## src/rtl/display_scan_arbiter.sv

```systemverilog
// rtl/display_scan_arbiter.sv - shared 4-digit 7-segment scan, arbitration, blink and alarm flash
module display_scan_arbiter #(
    parameter logic [15:0] SCAN_DIV  = 16'd16384,
    parameter logic [23:0] BLINK_DIV = 24'd4000000
) (
    input  logic        clk,
    input  logic        reset,
    input  logic [3:0]  req,
    input  logic [63:0] val_bus,
    input  logic [15:0] blink_bus,
    input  logic [15:0] time_val,
    input  logic        alarm_flash,
    output logic [3:0]  anode,
    output logic [6:0]  seg,
    output logic [4:0]  grant,
    output logic        frame_tick
);

    logic [15:0] scan_cnt;
    logic [1:0]  digit;
    logic [23:0] blink_cnt;
    logic        blink_phase;
    logic [4:0]  next_grant;
    logic [15:0] cur_val;
    logic [3:0]  cur_mask;
    logic [3:0]  nibble;
    logic [6:0]  seg_next;

    function automatic logic [6:0] bcd_to_seg(input logic [3:0] n);
        logic [6:0] s;
        case (n)
            4'd0:    s = 7'b1000000;
            4'd1:    s = 7'b1111001;
            4'd2:    s = 7'b0100100;
            4'd3:    s = 7'b0110000;
            4'd4:    s = 7'b0011001;
            4'd5:    s = 7'b0010010;
            4'd6:    s = 7'b0000010;
            4'd7:    s = 7'b1111000;
            4'd8:    s = 7'b0000000;
            4'd9:    s = 7'b0010000;
            default: s = 7'b1111111;
        endcase
        return s;
    endfunction

    // Last cycle of digit 3 closes the frame; grant may only move here.
    assign frame_tick = (scan_cnt == SCAN_DIV - 16'd1) && (digit == 2'd3);

    // Lowest-numbered requester wins; the running clock owns the display otherwise.
    always_comb begin
        next_grant = 5'b10000;
        if (req[0])      next_grant = 5'b00001;
        else if (req[1]) next_grant = 5'b00010;
        else if (req[2]) next_grant = 5'b00100;
        else if (req[3]) next_grant = 5'b01000;
    end

    // Pick the granted value and blink mask, then resolve flash/blink/non-BCD blanking.
    always_comb begin
        cur_val  = time_val;
        cur_mask = 4'b0000;
        case (grant)
            5'b00001: begin cur_val = val_bus[15:0];  cur_mask = blink_bus[3:0];   end
            5'b00010: begin cur_val = val_bus[31:16]; cur_mask = blink_bus[7:4];   end
            5'b00100: begin cur_val = val_bus[47:32]; cur_mask = blink_bus[11:8];  end
            5'b01000: begin cur_val = val_bus[63:48]; cur_mask = blink_bus[15:12]; end
            default:  begin cur_val = time_val;       cur_mask = 4'b0000;          end
        endcase
        nibble = cur_val[{digit, 2'b00} +: 4];
        if (alarm_flash)
            seg_next = blink_phase ? 7'b0000000 : 7'b1111111;
        else if (!blink_phase && cur_mask[digit])
            seg_next = 7'b1111111;
        else
            seg_next = bcd_to_seg(nibble);
    end

    // Scan counter and digit index; grant latches at the frame boundary.
    always_ff @(posedge clk) begin
        if (reset) begin
            scan_cnt <= 16'd0;
            digit    <= 2'd0;
            grant    <= 5'b10000;
        end else begin
            if (scan_cnt == SCAN_DIV - 16'd1) begin
                scan_cnt <= 16'd0;
                digit    <= digit + 2'd1;
            end else begin
                scan_cnt <= scan_cnt + 16'd1;
            end
            if (frame_tick)
                grant <= next_grant;
        end
    end

    // Free-running blink timebase, independent of the scan.
    always_ff @(posedge clk) begin
        if (reset) begin
            blink_cnt   <= 24'd0;
            blink_phase <= 1'b1;
        end else if (blink_cnt == BLINK_DIV - 24'd1) begin
            blink_cnt   <= 24'd0;
            blink_phase <= ~blink_phase;
        end else begin
            blink_cnt <= blink_cnt + 24'd1;
        end
    end

    // Registered pin drive, one cycle behind the digit index.
    always_ff @(posedge clk) begin
        if (reset) begin
            anode <= 4'b1111;
            seg   <= 7'b1111111;
        end else begin
            anode <= ~(4'b0001 << digit);
            seg   <= seg_next;
        end
    end

endmodule

```

## config.mk

```make
export PLATFORM = ihp-sg13g2
export DESIGN_NAME = display_scan_arbiter
export DESIGN_NICKNAME = d
export VERILOG_FILES = /design/src/rtl/display_scan_arbiter.sv
export SDC_FILE = /design/constraint.sdc
export NUM_CORES = 1
export LEC_CHECK = 0
export BUFFER_PORTS_ARGS = -buffer_cell sg13g2_buf_2
export CAP_MARGIN = 20
export CORE_MARGIN = 24
export CORE_UTILIZATION = 49
export DETAILED_ROUTE_END_ITERATION = 7
export MAX_ROUTING_LAYER = Metal4
export PLACE_DENSITY_LB_ADDON = 0.25
export SLEW_MARGIN = 10
export SYNTH_ARGS = -nofsm -noshare
export SYNTH_HDL_FRONTEND = slang
export SYNTH_SLANG_ARGS = --single-unit
```

## constraint.sdc

```tcl
create_clock -name clk -period 2.06 [get_ports clk]
set_clock_uncertainty 0.05 [all_clocks]
set_input_delay 0.412 -clock clk [delete_from_list [all_inputs] [get_ports clk]]
set_output_delay 0.412 -clock clk [all_outputs]
set_load 0.01 [all_outputs]
```

Word level (Yosys, flattened, before mapping)
Memory sizes are Yosys's and may differ from the RTL's.
Index checks and enable logic that the tools add are counted.
Cells by class
  add/sub/neg operators: 3
  order comparisons: 1
  equal/unequal tests: 7
  shift-type cells: 2
  muxes and demuxes: 11
  bitwise operators: 2
  reductions and logical operators: 5
Operators by type and width (count)
  16-bit one-hot mux with 4 select lines: 1
  24-bit by 1-bit adder with 24-bit output (second input constant): 1
  24-bit by 22-bit equality test with 1-bit output (second input constant): 1
  7-bit two-way mux: 3
  5-bit two-way mux: 4
  16-bit by 1-bit adder with 16-bit output (second input constant): 1
  16-bit by 14-bit equality test with 1-bit output (second input constant): 1
  4-bit one-hot mux with 4 select lines: 1
  16-bit by 5-bit variable part select with 4-bit output: 1
  5-bit by 1-bit equality test with 1-bit output (second input constant): 1
  5-bit by 2-bit equality test with 1-bit output (second input constant): 1
  5-bit by 3-bit equality test with 1-bit output (second input constant): 1
  5-bit by 4-bit equality test with 1-bit output (second input constant): 1
  4-bit NOT: 1
  2-bit OR reduction: 2
  1-bit by 2-bit << shifter with 4-bit output (first input constant): 1
  2-bit by 3-bit less-than comparator with 1-bit output (second input constant): 1
  2-bit by 1-bit adder with 2-bit output (second input constant): 1
  1-bit binary-select mux with 2-bit select: 1
  2-bit equality test (second input constant): 1
  1-bit logical AND: 2
  1-bit logical NOT: 1
  1-bit two-way mux: 1
  1-bit NOT: 1
Storage, ports and cells
  register bits: 59
  ROM bits: 112
  input port bits: 103
  output and inout port bits: 17
  logic and storage cells: 39
  memories: 1
Memories
  (no name shown): depth 16, bits a word 7, read ports 1, clocked after Yosys merged registers in 0, write ports 0, line 31  | case (n)

Depth between registers and ports, before layout
Gate-level depths: netlist of the first run.
  depth after elaboration: 7
  mapped depth: 13
  depth with buffers taken out: 9

Worst setup path after synthesis of the first run
No wires, ideal clock.
  path type: register to register
  start: register blink_cnt[1]
  end: register blink_cnt[20]
  setup time: 0.120 ns
  data arrival time: 1.743 ns
  slack: 0.147 ns
  stages on the path, launching flop included: 14
  path buffers: 4
  clock period less this slack: 1.913 ns
  path through: dfrbpq_1 > and4_1 > buf_2 > nand4_1 > nor2_2 > and4_1 > buf_2 > and4_1 > buf_8 > and4_1 > buf_8 > nand3_1 > xor2_1 > nor2_2
Between the ends
  word-level cells in the longest chain between the ends: 2
Ends and longest elaborated chain
  from (decl): line 21  | logic [23:0] blink_cnt;
  from (signal assigned): line 106  | blink_cnt <= blink_cnt + 24'd1;
  parallel branches: the longest is 2 deep, another holds 24-bit by 1-bit adder with 24-bit output
Several ways; the timed one is not identified.
A chain may end at the register's enable or synchronous reset.

Final worst setup path of the first run
  start: register scan_cnt[3]
  end: output port frame_tick
Between the ends
  word-level cells in the longest chain between the ends: 2
Ends and longest elaborated chain
  from (decl): line 19  | logic [15:0] scan_cnt;
  from (signal assigned): line 90  | scan_cnt <= scan_cnt + 16'd1;
  16-bit by 14-bit equality test with 1-bit output: line 48  | assign frame_tick = (scan_cnt == SCAN_DIV - 16'd1) && (digit == 2'd3);
  1-bit logical AND: line 48
  to (decl): line 16  | output logic frame_tick
No other way between the ends.

==> results by group, run 1 <==
Clock network
  – Reg clk slew, reported paths: around 0.030 ns
  – TritonCTS buffer count: 17
  – CTS H-Tree Depth: 4
  – Clk sinks: a little under 60
  – Latest clock arrival within the worst-skew pair: 0.32 ns
  – Clock root buffer: buf_4
  – Maximum clock path buffer count: 2
  – Post-cts hold buffer count: 0
  – CTS tree: done

Placement
  – IO buf count: 119
  – Inst Count DP: between 600 and 700
  – GPL Wtd Cong: roughly 0.63
  – DP Wirelength: about 13 mm

Synthesis
  – Register area share after synthesis: approximately 42%
  – Post-Synthesis Cell Area: a little under 7000 um^2
  – Area contributors post-synth: dfrbpq_1, nor2_1, xor2_1
  – Synth top area share: a little over two fifths
  – Avg Inst Size Synth: around 16 um^2
  – Cells after Synth: approximately 440
  – Yosys reg bits: between 50 and 60
  – Yosys warns: 1
  – Post-synth cell types: 33
  – Largest area contributor in the netlist: dfrbpq_1

Run
  – Max-cap violation count: 0

Timing
  – Crit path time final: roughly 2.2 ns
  – Highest clock rate: 465 MHz
  – # setup viols final: 1
  – Least-Margin Pin Slew: ~0.28 ns
  – Final worst path period share: 104%
  – Fin. max-slew vios: 0
  – Setup slack after layout: -0.0920 ns
  – RSZ-0062 raised after global routing: true
  – Hold slack: between 0.2 and 0.25 ns
  – Final hold viol count: 0
  – Max_slew headroom: between 80% and 90%
  – Pins over their fanout limit: 1

Final layout
  – Number of diodes: 0
  – Share of cells above drive strength 1: a little under a quarter
  – Leading cell type in the layout, fill and taps excluded: buf_2
  – Synth-to-Final Area Change: 30.0%
  – Most frequent cells in the layout: buf_2, tiehi, dfrbpq_1
  – Layout net count: 758
  – Non-filler cells, final: about 660

Setup path
  – Crit-path max FO: 2
  – Arrival @ worst endpoint: between 1.5 and 2 ns
  – Worst path top cell family by delay: simple AND/OR/NAND/NOR gates
  – Crit path cell chain: and4_1 -> and3_2 -> nand4_1 -> nor2_2 -> buf_1 -> nand4_1 -> nand3b_1 -> nor2_2 -> buf_2
  – Worst Setup SP: scan_cnt[3]
  – Reg2reg path depth: 19
  – Reg-to-Reg Start: scan_cnt[3]
  – Crit path required time: between 1.5 and 2 ns
  – CP Class: flop to output pin
  – Critical Path Stages: 9
  – Crit path max-delay cell type: dfrbpq_1
  – Largest stage delay, worst path: about 0.20 ns
  – Setup slack, reg-to-reg: about 0.04 ns
  – Crit. End Element: output pin
  – Buffers & Inverters on Critical Path: 2
  – CP Launch Type: flop

Worst hold path
  – Hold crit path type: input port to flop
  – Hold Path Origin: reset
  – Hold depth: 2

Floorplan
  – CORE AREA: roughly 13000 um^2
  – Initial core utilization: between 50% and 60%
  – Tap Count: 0
  – Boundary Pins: 120
  – Die width: 166 um
  – Die Y-Extent: approximately 170 um
  – Number of cell rows: 30
  – DIE AREA: roughly 28000 um^2

Status
  – Failing checks: fanout limit, setup timing
  – Status: complete, but fails checks

Routing
  – Residual DRC count: 0
  – Total Wirelength: between 15 and 20 mm
  – Drt first pass iters: 4
  – Drt via density: ~5.6
  – Starting DRT DRC Count: roughly 280
  – Metal3 wire length: ~6 mm
  – Routed length per instance: 24.7 um
  – Metal4 Wirelength: between 700 and 800 um
  – Wl on Metal2: ~9.5 mm
  – Routed Antenna Nets: 0
  – Vias: 3685

Pwr
  – PwrDens: around 300 nW/um^2
  – P_leak: approximately 0.33 uW
  – Final Power: 2620 uW
  – Worst IR Drop VDD: between 0.003 and 0.004 V

Global routing
  – GRT overflow: 0
  – Largest net degree at the start of global routing: 17
  – GRT Util Overall: roughly 11%
  – First-pass GRT wire length: between 20 and 30 mm
  – Number of global-route vias before repair: 3811
  – Antenna violations before repair: 0
==> power breakdown <==
group | internal, uW | switching (uW)
registers | 1550 | 7.99
logic | 79.6 | 68.2
clock network | 590 | 325
==> logic make-up (layout without fill, tap and decap cells) <==
logic type	Yosys count	after routing	synth area share (%)
buf+inv	46	209	5.54
compound gates	64	64	10.2
other cells	1	59	0.107
mux	5	5	2.50
xor+xnor	42	42	8.95
simple gates	220	220	30.2
flops	59	59	42.4
==> layer usage <==
layer	track usage [%]	share of wire, %
Metal5	-	0
Metal4	0.271	4.5
Metal3	10.6	37
Metal2	22.0	58
==> cell type report <==
| type | count | area, um^2 |
|---|---|---|
| Clock buffer | 17 | 392 |
| Clock inverter | 5 | 27.2 |
| Fill cell | 685 | 4490 |
| Inverter | 9 | 49.0 |
| Multi-Input combinational cell | 331 | 3540 |
| Sequential cell | 59 | 2900 |
| Tie cell | 59 | 428 |
| Timing Repair Buffer | 178 | 1520 |
==> worst paths after layout <==
path / to
worst max-delay path: frame_tick
worst min-delay path: grant[3]
worst max register to register: scan_cnt[13]
worst min register to register: blink_cnt[0]
==> synth_stat cells (all sizes together) <==
| library cell | number |
|---|---|
| nand3b | 21 |
| nand3 | 35 |
| nor2b | 12 |
| a221oi | 10 |
| inv | 9 |
| xor2 | 24 |
| dfrbpq | 59 |
| buf | 37 |
| and4 | 5 |
| mux2 | 1 |
| o21ai | 10 |
| a21o | 12 |
| or3 | 3 |
| and3 | 9 |
| a21oi | 23 |
| or4 | 2 |
| xnor2 | 18 |
| tiehi | 1 |
| or2 | 4 |
| nor3 | 4 |
| mux4 | 4 |
| nand2b | 16 |
| a22oi | 9 |
| and2 | 7 |
| nand4 | 17 |
| nand2 | 27 |
| nor4 | 2 |
| nor2 | 56 |
==> metrics by stage <==
| stage | setup slack [ns] | utilization (%) | TNS [ns] | instance area [um^2] |
|---|---|---|---|---|
| final | -0.0920 | 66.4 | -0.0920 | 8850 |
| after detailed placement | 0.122 | 61.9 | 0 | 8250 |
| after CTS | 0.0205 | 66.3 | 0 | 8840 |
| after floorplan | 0.147 | - | 0 | 7230 |
| after global routing | -0.218 | 66.4 | -0.321 | 8850 |
| after global placement | 0.206 | 61.9 | 0 | 8250 |
==> state kept, by name (all words and copies together) (netlist names) <==
name / flops
anode: 4
blink_cnt: 24
blink_phase: 1
digit: 2
grant: 5
scan_cnt: 16
seg: 7
==> what timing repair did <==
item                       CTS  global route
setup buffers               22             6
pin swaps                    5             5
setup endpoints to repair    1            15
gates resized for setup      4             4
cloned                       0             0
Power figures use the tool's default switching activity.
==> run 2, diff against run 1 <==
Settings changed: CORE_ASPECT_RATIO set to 0.9.
==> run 2 against run 1 <==
Against the previous run:
- the flow finishes with violations (fanout limit)
- critical path depth unchanged
- die area about the same
- non-clock buffer count increased by 5
- first-iteration DRC count decreased by 20%
- power decreased by 0.18%
- utilization increased by 1.6 points
- register-to-register slack improved by 0.03 ns
- critical endpoint unchanged
==> results by group, run 2 (synthesis gave the netlist of run 1 again) <==
Global routing
  – Number of global-route vias before repair: 3837 (was 3811)
  – First-pass GRT wire length: 24.4 mm (was 25.1 mm)
  – GRT Util Overall: 10.7% (was 10.9%)
  – Antenna violations before repair: 0 (unchanged)
  – GRT overflow: 0 (unchanged)
  – Largest net degree at the start of global routing: 17 (unchanged)

Timing
  – Final hold viol count: 0 (unchanged)
  – # setup viols final: 0 (was 1)
  – Fin. max-slew vios: 0 (unchanged)
  – Least-Margin Pin Slew: 0.278 ns (was 0.284 ns)
  – Highest clock rate: 493 MHz (was 465 MHz)
  – Crit path time final: 2.03 ns (was 2.15 ns)
  – Max_slew headroom: 88.9% (was 88.7%)
  – Pins over their fanout limit: 1 (unchanged)
  – RSZ-0062 raised after global routing: true (unchanged)
  – Final worst path period share: 98.5% (was 104%)

Floorplan
  – DIE AREA: 27500 um^2 (about the same)
  – Boundary Pins: 120 (unchanged)
  – Tap Count: 0 (unchanged)
  – Initial core utilization: 52.0% (was 51.1%)
  – Die Y-Extent: 160 um (was 166 um)
  – Die width: 172 um (was 166 um)
  – CORE AREA: 13100 um^2 (was 13300 um^2)
  – Number of cell rows: 28 (was 30)

Clock network
  – Maximum clock path buffer count: 2 (unchanged)
  – Clk sinks: 59 (unchanged)
  – Reg clk slew, reported paths: 0.03 ns (about the same)
  – CTS tree: done (unchanged)
  – Clock root buffer: buf_4 (unchanged)
  – TritonCTS buffer count: 17 (unchanged)
  – Post-cts hold buffer count: 0 (unchanged)
  – CTS H-Tree Depth: 4 (unchanged)
  – Latest clock arrival within the worst-skew pair: 0.33 ns (was 0.32 ns)

Routing
  – Routed length per instance: 24.1 um (was 24.7 um)
  – Metal4 Wirelength: 553 um (was 724 um)
  – Starting DRT DRC Count: 225 (was 282)
  – Routed Antenna Nets: 0 (unchanged)
  – Total Wirelength: 15.9 mm (was 16.2 mm)
  – Vias: 3725 (was 3685)
  – Residual DRC count: 0 (unchanged)
  – Drt first pass iters: 4 (unchanged)
  – Metal3 wire length: 6.15 mm (was 6.02 mm)
  – Drt via density: 5.62 (was 5.60)
  – Wl on Metal2: 9.25 mm (was 9.48 mm)

Setup path
  – CP Class: flop to output pin (unchanged)
  – Arrival @ worst endpoint: 1.57 ns (was 1.69 ns)
  – CP Launch Type: flop (unchanged)
  – Crit-path max FO: 3 (was 2)
  – Crit. End Element: output pin (unchanged)
  – Crit path required time: 1.60 ns (about the same)

Pwr
  – Comb power frac: 5.7% (was 5.6%)
  – Worst IR Drop VDD: 0.00709 V (was 0.00343 V)
  – PwrDens: 294 nW/um^2 (was 296 nW/um^2)
  – Final Power: 2620 uW (about the same)
  – Switching Share: 15.1% (was 15.3%)
  – Sw Pwr: 395 uW (was 401 uW)
  – Internal power: 2220 uW (about the same)
  – Flop pwr share: 59.5% (about the same)
  – Clk pwr share: 34.8% (was 34.9%)
  – P_leak: 0.307 uW (was 0.325 uW)

Final layout
  – Number of diodes: 0 (unchanged)
  – Most frequent cells in the layout: buf_2, tiehi, buf_1 (was buf_2, tiehi, dfrbpq_1)
  – Reg with most FFs: blink_cnt (unchanged)
  – Share of cells above drive strength 1: 23.7% (was 22.9%)
  – Max reg flops: 24 (unchanged)
  – Leading cell type in the layout, fill and taps excluded: buf_2 (unchanged)
  – Layout net count: 763 (was 758)
  – Final Core Density: 68.0% (was 66.4%)
  – Synth-to-Final Area Change: 30.8% (was 30.0%)
  – Regs by FF count: blink_cnt x24, scan_cnt x16, seg x7 (unchanged)

Placement
  – GPL Wtd Cong: 0.653 (was 0.627)
  – DP Wirelength: 12.9 mm (was 13.2 mm)
  – IO buf count: 119 (unchanged)

Worst hold path
  – Hold crit path type: input port to flop (unchanged)

Status
  – Failing checks: fanout limit (was fanout limit, setup timing)
  – Status: complete, but fails checks (unchanged)

Run
  – Max-cap violation count: 0 (unchanged)
## run 2: power groups by stage
stage | Sequential, uW | Combinational, uW | Clock (uW)
2_1_floorplan | 1570 | 56.4 | 0
3_3_place_gp | 1570 | 140 | 0
3_5_place_dp | 1570 | 143 | 0
4_1_cts | 1560 | 144 | 934
5_1_grt | 1560 | 165 | 984
6_report | 1560 | 149 | 910
## run 2: metrics by stage
stage / instance area [um^2] / TNS (ns) / worst slack (ns) / hold WS (ns) / instances
2_1_floorplan: 7230 / 0 / 0.147 / 0.229 / 495
3_3_place_gp: 8280 / 0 / 0.186 / 0.246 / 617
3_5_place_dp: 8280 / 0 / 0.108 / 0.256 / 617
4_1_cts: 8850 / 0 / 0.00814 / 0.215 / 660
5_1_grt: 8910 / -0.224 / -0.129 / 0.209 / 663
6_report: 8910 / 0 / 0.0299 / 0.232 / 663
## run 2: worst max-delay path, cell delays in order (launching register included)
cell and delay, ns:
dfrbpq_2 0.19, and4_1 0.16, and3_1 0.12, nand4_1 0.10
buf_1 0.10, nor2_2 0.06, nand4_1 0.14, nand3b_1 0.17
nor2_2 0.09, buf_2 0.10
## run 2: layout make-up
cell class	count	area, um^2
fillers	668	4200
repair buffers	183	1560
multi-input cells	331	3550
clock buffers	17	392
flip-flops and latches	59	2900
inverters	9	49.0
clock inverters	5	27.2
tie cells	59	428
## run 2: path summary, 6_finish.rpt
path,from,endpoint,slack [ns],cells after the start
setup / recovery,scan_cnt[0],frame_tick,0.03,9
setup reg to reg,scan_cnt[0],scan_cnt[9],0.07,21
hold / removal,req[0],grant[0],0.23,3
hold reg to reg,scan_cnt[15],scan_cnt[15],0.27,2
## run 2: per-layer routing
layer / up-vias / part of all wire [%] / track usage (%)
Metal1: 1966 / - / -
Metal2: 1675 / 58 / 20.7
Metal3: 84 / 39 / 11.3
Metal4: 0 / 3.5 / 0.128
Metal5: - / 0 / -
## run 2: repair_timing
| action | 4_1_cts | 5_1_grt |
|---|---|---|
| resized for setup | 1 | 12 |
| setup endpoints to repair | 1 | 9 |
| pin swaps | 5 | 4 |
| gates cloned | 0 | 0 |
| setup buffers | 21 | 5 |
==> run 3, diff against run 2 <==
Settings changed: CORE_ASPECT_RATIO 0.9 to unset, CTS_BUF_LIST set to sg13g2_buf_8.
==> run 3 against run 2 <==
Against the previous run:
- the flow still finishes with violations (fanout limit)
- die area about the same
- cell area decreased by 1.7%
- worst hold slack improved by 0.034 ns
- largest cell class unchanged
- via count decreased by 3.4%
- register-to-register slack improved by 0.09 ns
- critical endpoint unchanged
- clock-buffer cell count unchanged
- utilization decreased by 2.3 points
- critical path depth decreased by 1
- non-clock buffer count decreased by 19
- routed wire length decreased by 0.21%
- combinational power about the same
==> results by group, run 3 (synthesis gave the netlist of run 1 again) <==
Placement
  – DP Wirelength: 13.2 mm (was 12.9 mm)
  – GPL Wtd Cong: 0.627 (was 0.653)
  – Inst Count DP: 614 (was 617)
  – Placed instance area: 8250 um^2 (was 8280 um^2)
  – IO buf count: 119 (unchanged)

Pwr
  – P_leak: 0.329 uW (was 0.307 uW)
  – Worst IR Drop VDD: 0.00341 V (was 0.00709 V)
  – Comb power frac: 5.6% (was 5.7%)
  – Sw Pwr: 400 uW (was 395 uW)
  – Clk pwr share: 35.2% (was 34.8%)
  – Internal power: 2240 uW (was 2220 uW)
  – PwrDens: 301 nW/um^2 (was 294 nW/um^2)
  – Final Power: 2640 uW (was 2620 uW)
  – Flop pwr share: 59.2% (was 59.5%)
  – Switching Share: 15.2% (was 15.1%)

Routing
  – Residual DRC count: 0 (unchanged)
  – Routed Antenna Nets: 0 (unchanged)
  – Vias: 3598 (was 3725)
  – Drt via density: 5.59 (was 5.62)
  – Total Wirelength: 15.9 mm (about the same)
  – Drt first pass iters: 4 (unchanged)
  – Routed length per instance: 24.7 um (was 24.1 um)
  – Starting DRT DRC Count: 218 (was 225)

Timing
  – Crit path time final: 1.98 ns (was 2.03 ns)
  – # setup viols final: 0 (unchanged)
  – Hold slack: 0.267 ns (was 0.232 ns)
  – Least-Margin Pin Slew: 0.283 ns (was 0.278 ns)
  – RSZ-0062 raised after global routing: true (unchanged)
  – Highest clock rate: 504 MHz (was 493 MHz)
  – Final worst path period share: 96.3% (was 98.5%)
  – Fin. max-slew vios: 0 (unchanged)
  – Setup_tns: 0 ns (unchanged)
  – Final hold viol count: 0 (unchanged)
  – Max_slew headroom: 88.7% (was 88.9%)
  – Pins over their fanout limit: 1 (unchanged)

Global routing
  – GRT Util Overall: 10.6% (was 10.7%)
  – GRT overflow: 0 (unchanged)
  – Number of global-route vias before repair: 3709 (was 3837)
  – Antenna violations before repair: 0 (unchanged)
  – Largest net degree at the start of global routing: 17 (unchanged)
  – First-pass GRT wire length: 24.4 mm (about the same)

Clock network
  – Post-cts hold buffer count: 0 (unchanged)
  – Reg clk slew, reported paths: 0.03 ns (about the same)
  – Latest clock arrival within the worst-skew pair: 0.22 ns (was 0.33 ns)
  – CTS tree: done (unchanged)
  – Clock root buffer: buf_8 (was buf_4)
  – Clk sinks: 59 (unchanged)
  – CTS H-Tree Depth: 4 (unchanged)
  – TritonCTS buffer count: 17 (unchanged)
  – Maximum clock path buffer count: 2 (unchanged)

Final layout
  – Regs by FF count: blink_cnt x24, scan_cnt x16, seg x7 (unchanged)
  – Leading cell type in the layout, fill and taps excluded: buf_2 (unchanged)
  – Number of diodes: 0 (unchanged)
  – Final instance area: 8750 um^2 (was 8910 um^2)
  – Share of cells above drive strength 1: 23.1% (was 23.7%)
  – Layout net count: 744 (was 763)
  – Max reg flops: 24 (unchanged)
  – Most frequent cells in the layout: buf_2, tiehi, dfrbpq_1 (was buf_2, tiehi, buf_1)
  – Reg with most FFs: blink_cnt (unchanged)
  – Fillcell total: 696 (was 668)
  – Synth-to-Final Area Change: 28.6% (was 30.8%)
  – Non-filler cells, final: 644 (was 663)

Setup path
  – Crit path cell chain: and4_1 -> and3_2 -> nand4_1 -> nor2_2 -> nand4_1 -> nand3b_1 -> nor2_2 -> buf_2 (was and4_1 -> and3_1 -> nand4_1 -> buf_1 -> nor2_2 -> nand4_1 -> nand3b_1 -> nor2_2 -> buf_2)
  – Buffers & Inverters on Critical Path: 1 (was 2)
  – Critical Path Stages: 8 (was 9)
  – Arrival @ worst endpoint: 1.52 ns (was 1.57 ns)
  – Crit. End Element: output pin (unchanged)
  – CP Launch Type: flop (unchanged)
  – Largest stage delay, worst path: 0.20 ns (was 0.19 ns)
  – Reg2reg path depth: 9 (was 21)
  – Crit path required time: 1.60 ns (about the same)
  – Worst path top cell family by delay: simple AND/OR/NAND/NOR gates (unchanged)
  – CP Class: flop to output pin (unchanged)
  – Crit-path max FO: 4 (was 3)
  – Crit path max-delay cell type: and4_1 (was dfrbpq_2)

Floorplan
  – Die Y-Extent: 166 um (was 160 um)
  – Initial core utilization: 51.1% (was 52.0%)
  – Die width: 166 um (was 172 um)
  – DIE AREA: 27500 um^2 (about the same)
  – CORE AREA: 13300 um^2 (was 13100 um^2)
  – Number of cell rows: 30 (was 28)
  – Tap Count: 0 (unchanged)
  – Boundary Pins: 120 (unchanged)

Status
  – Failing checks: fanout limit (unchanged)
  – Status: complete, but fails checks (unchanged)

Worst hold path
  – Hold crit path type: flop to flop (was input port to flop)
  – Hold depth: 1 (was 3)

Run
  – Max-cap violation count: 0 (unchanged)
[run 3: changes by cell type in the layout (fill, tap and decap cells not counted), sizes merged]
cell	change
buf	-19
[run 3: final timing paths]
check	startpoint	end	slack (ns)
worst max-delay path	scan_cnt[3]	frame_tick	0.08
worst min-delay path	blink_cnt[0]	blink_cnt[0]	0.27
worst max register to register	blink_cnt[0]	blink_cnt[20]	0.16
worst min register to register	blink_cnt[0]	blink_cnt[0]	0.27
[run 3: area by class of cell]
class	count	area [um^2]	share of cell area [%]
multi-input cells	331	3540	40.5
flip-flops and latches	59	2900	33.1
repair buffers	164	1410	16.1
tie cells	59	428	4.89
clock buffers	17	401	4.58
inverters	9	49.0	0.560
clock inverters	5	27.2	0.311
[run 3: timing repair]
action,4_1_cts,5_1_grt
setup endpoints to repair,1,6
pin swaps,2,5
setup buffers,2,6
gates resized for setup,1,5
[run 3: power groups by stage]
stage | logic [uW] | registers [uW] | clock network (uW)
floorplan | 56.4 | 1570 | 0
global placement | 141 | 1570 | 0
detailed placement | 143 | 1570 | 0
CTS | 144 | 1560 | 952
global route | 164 | 1560 | 1000
finish | 147 | 1560 | 930
[run 3: metrics by stage]
step,setup WS [ns],util [%]
global route,-0.0514,65.6
finish,0.0755,65.6
global placement,0.206,61.9
detailed placement,0.122,61.9
CTS,0.00986,65.2
floorplan,0.147,-
[run 3: routing by layer]
layer / track usage (%) / up-vias / part of all wire (%) / wire length (um)
Metal1: - / 1911 / - / -
Metal2: 21.4 / 1578 / 58 / 9220
Metal3: 10.5 / 109 / 38 / 6000
Metal4: 0.127 / 0 / 4.4 / 700
Metal5: - / - / 0 / 0
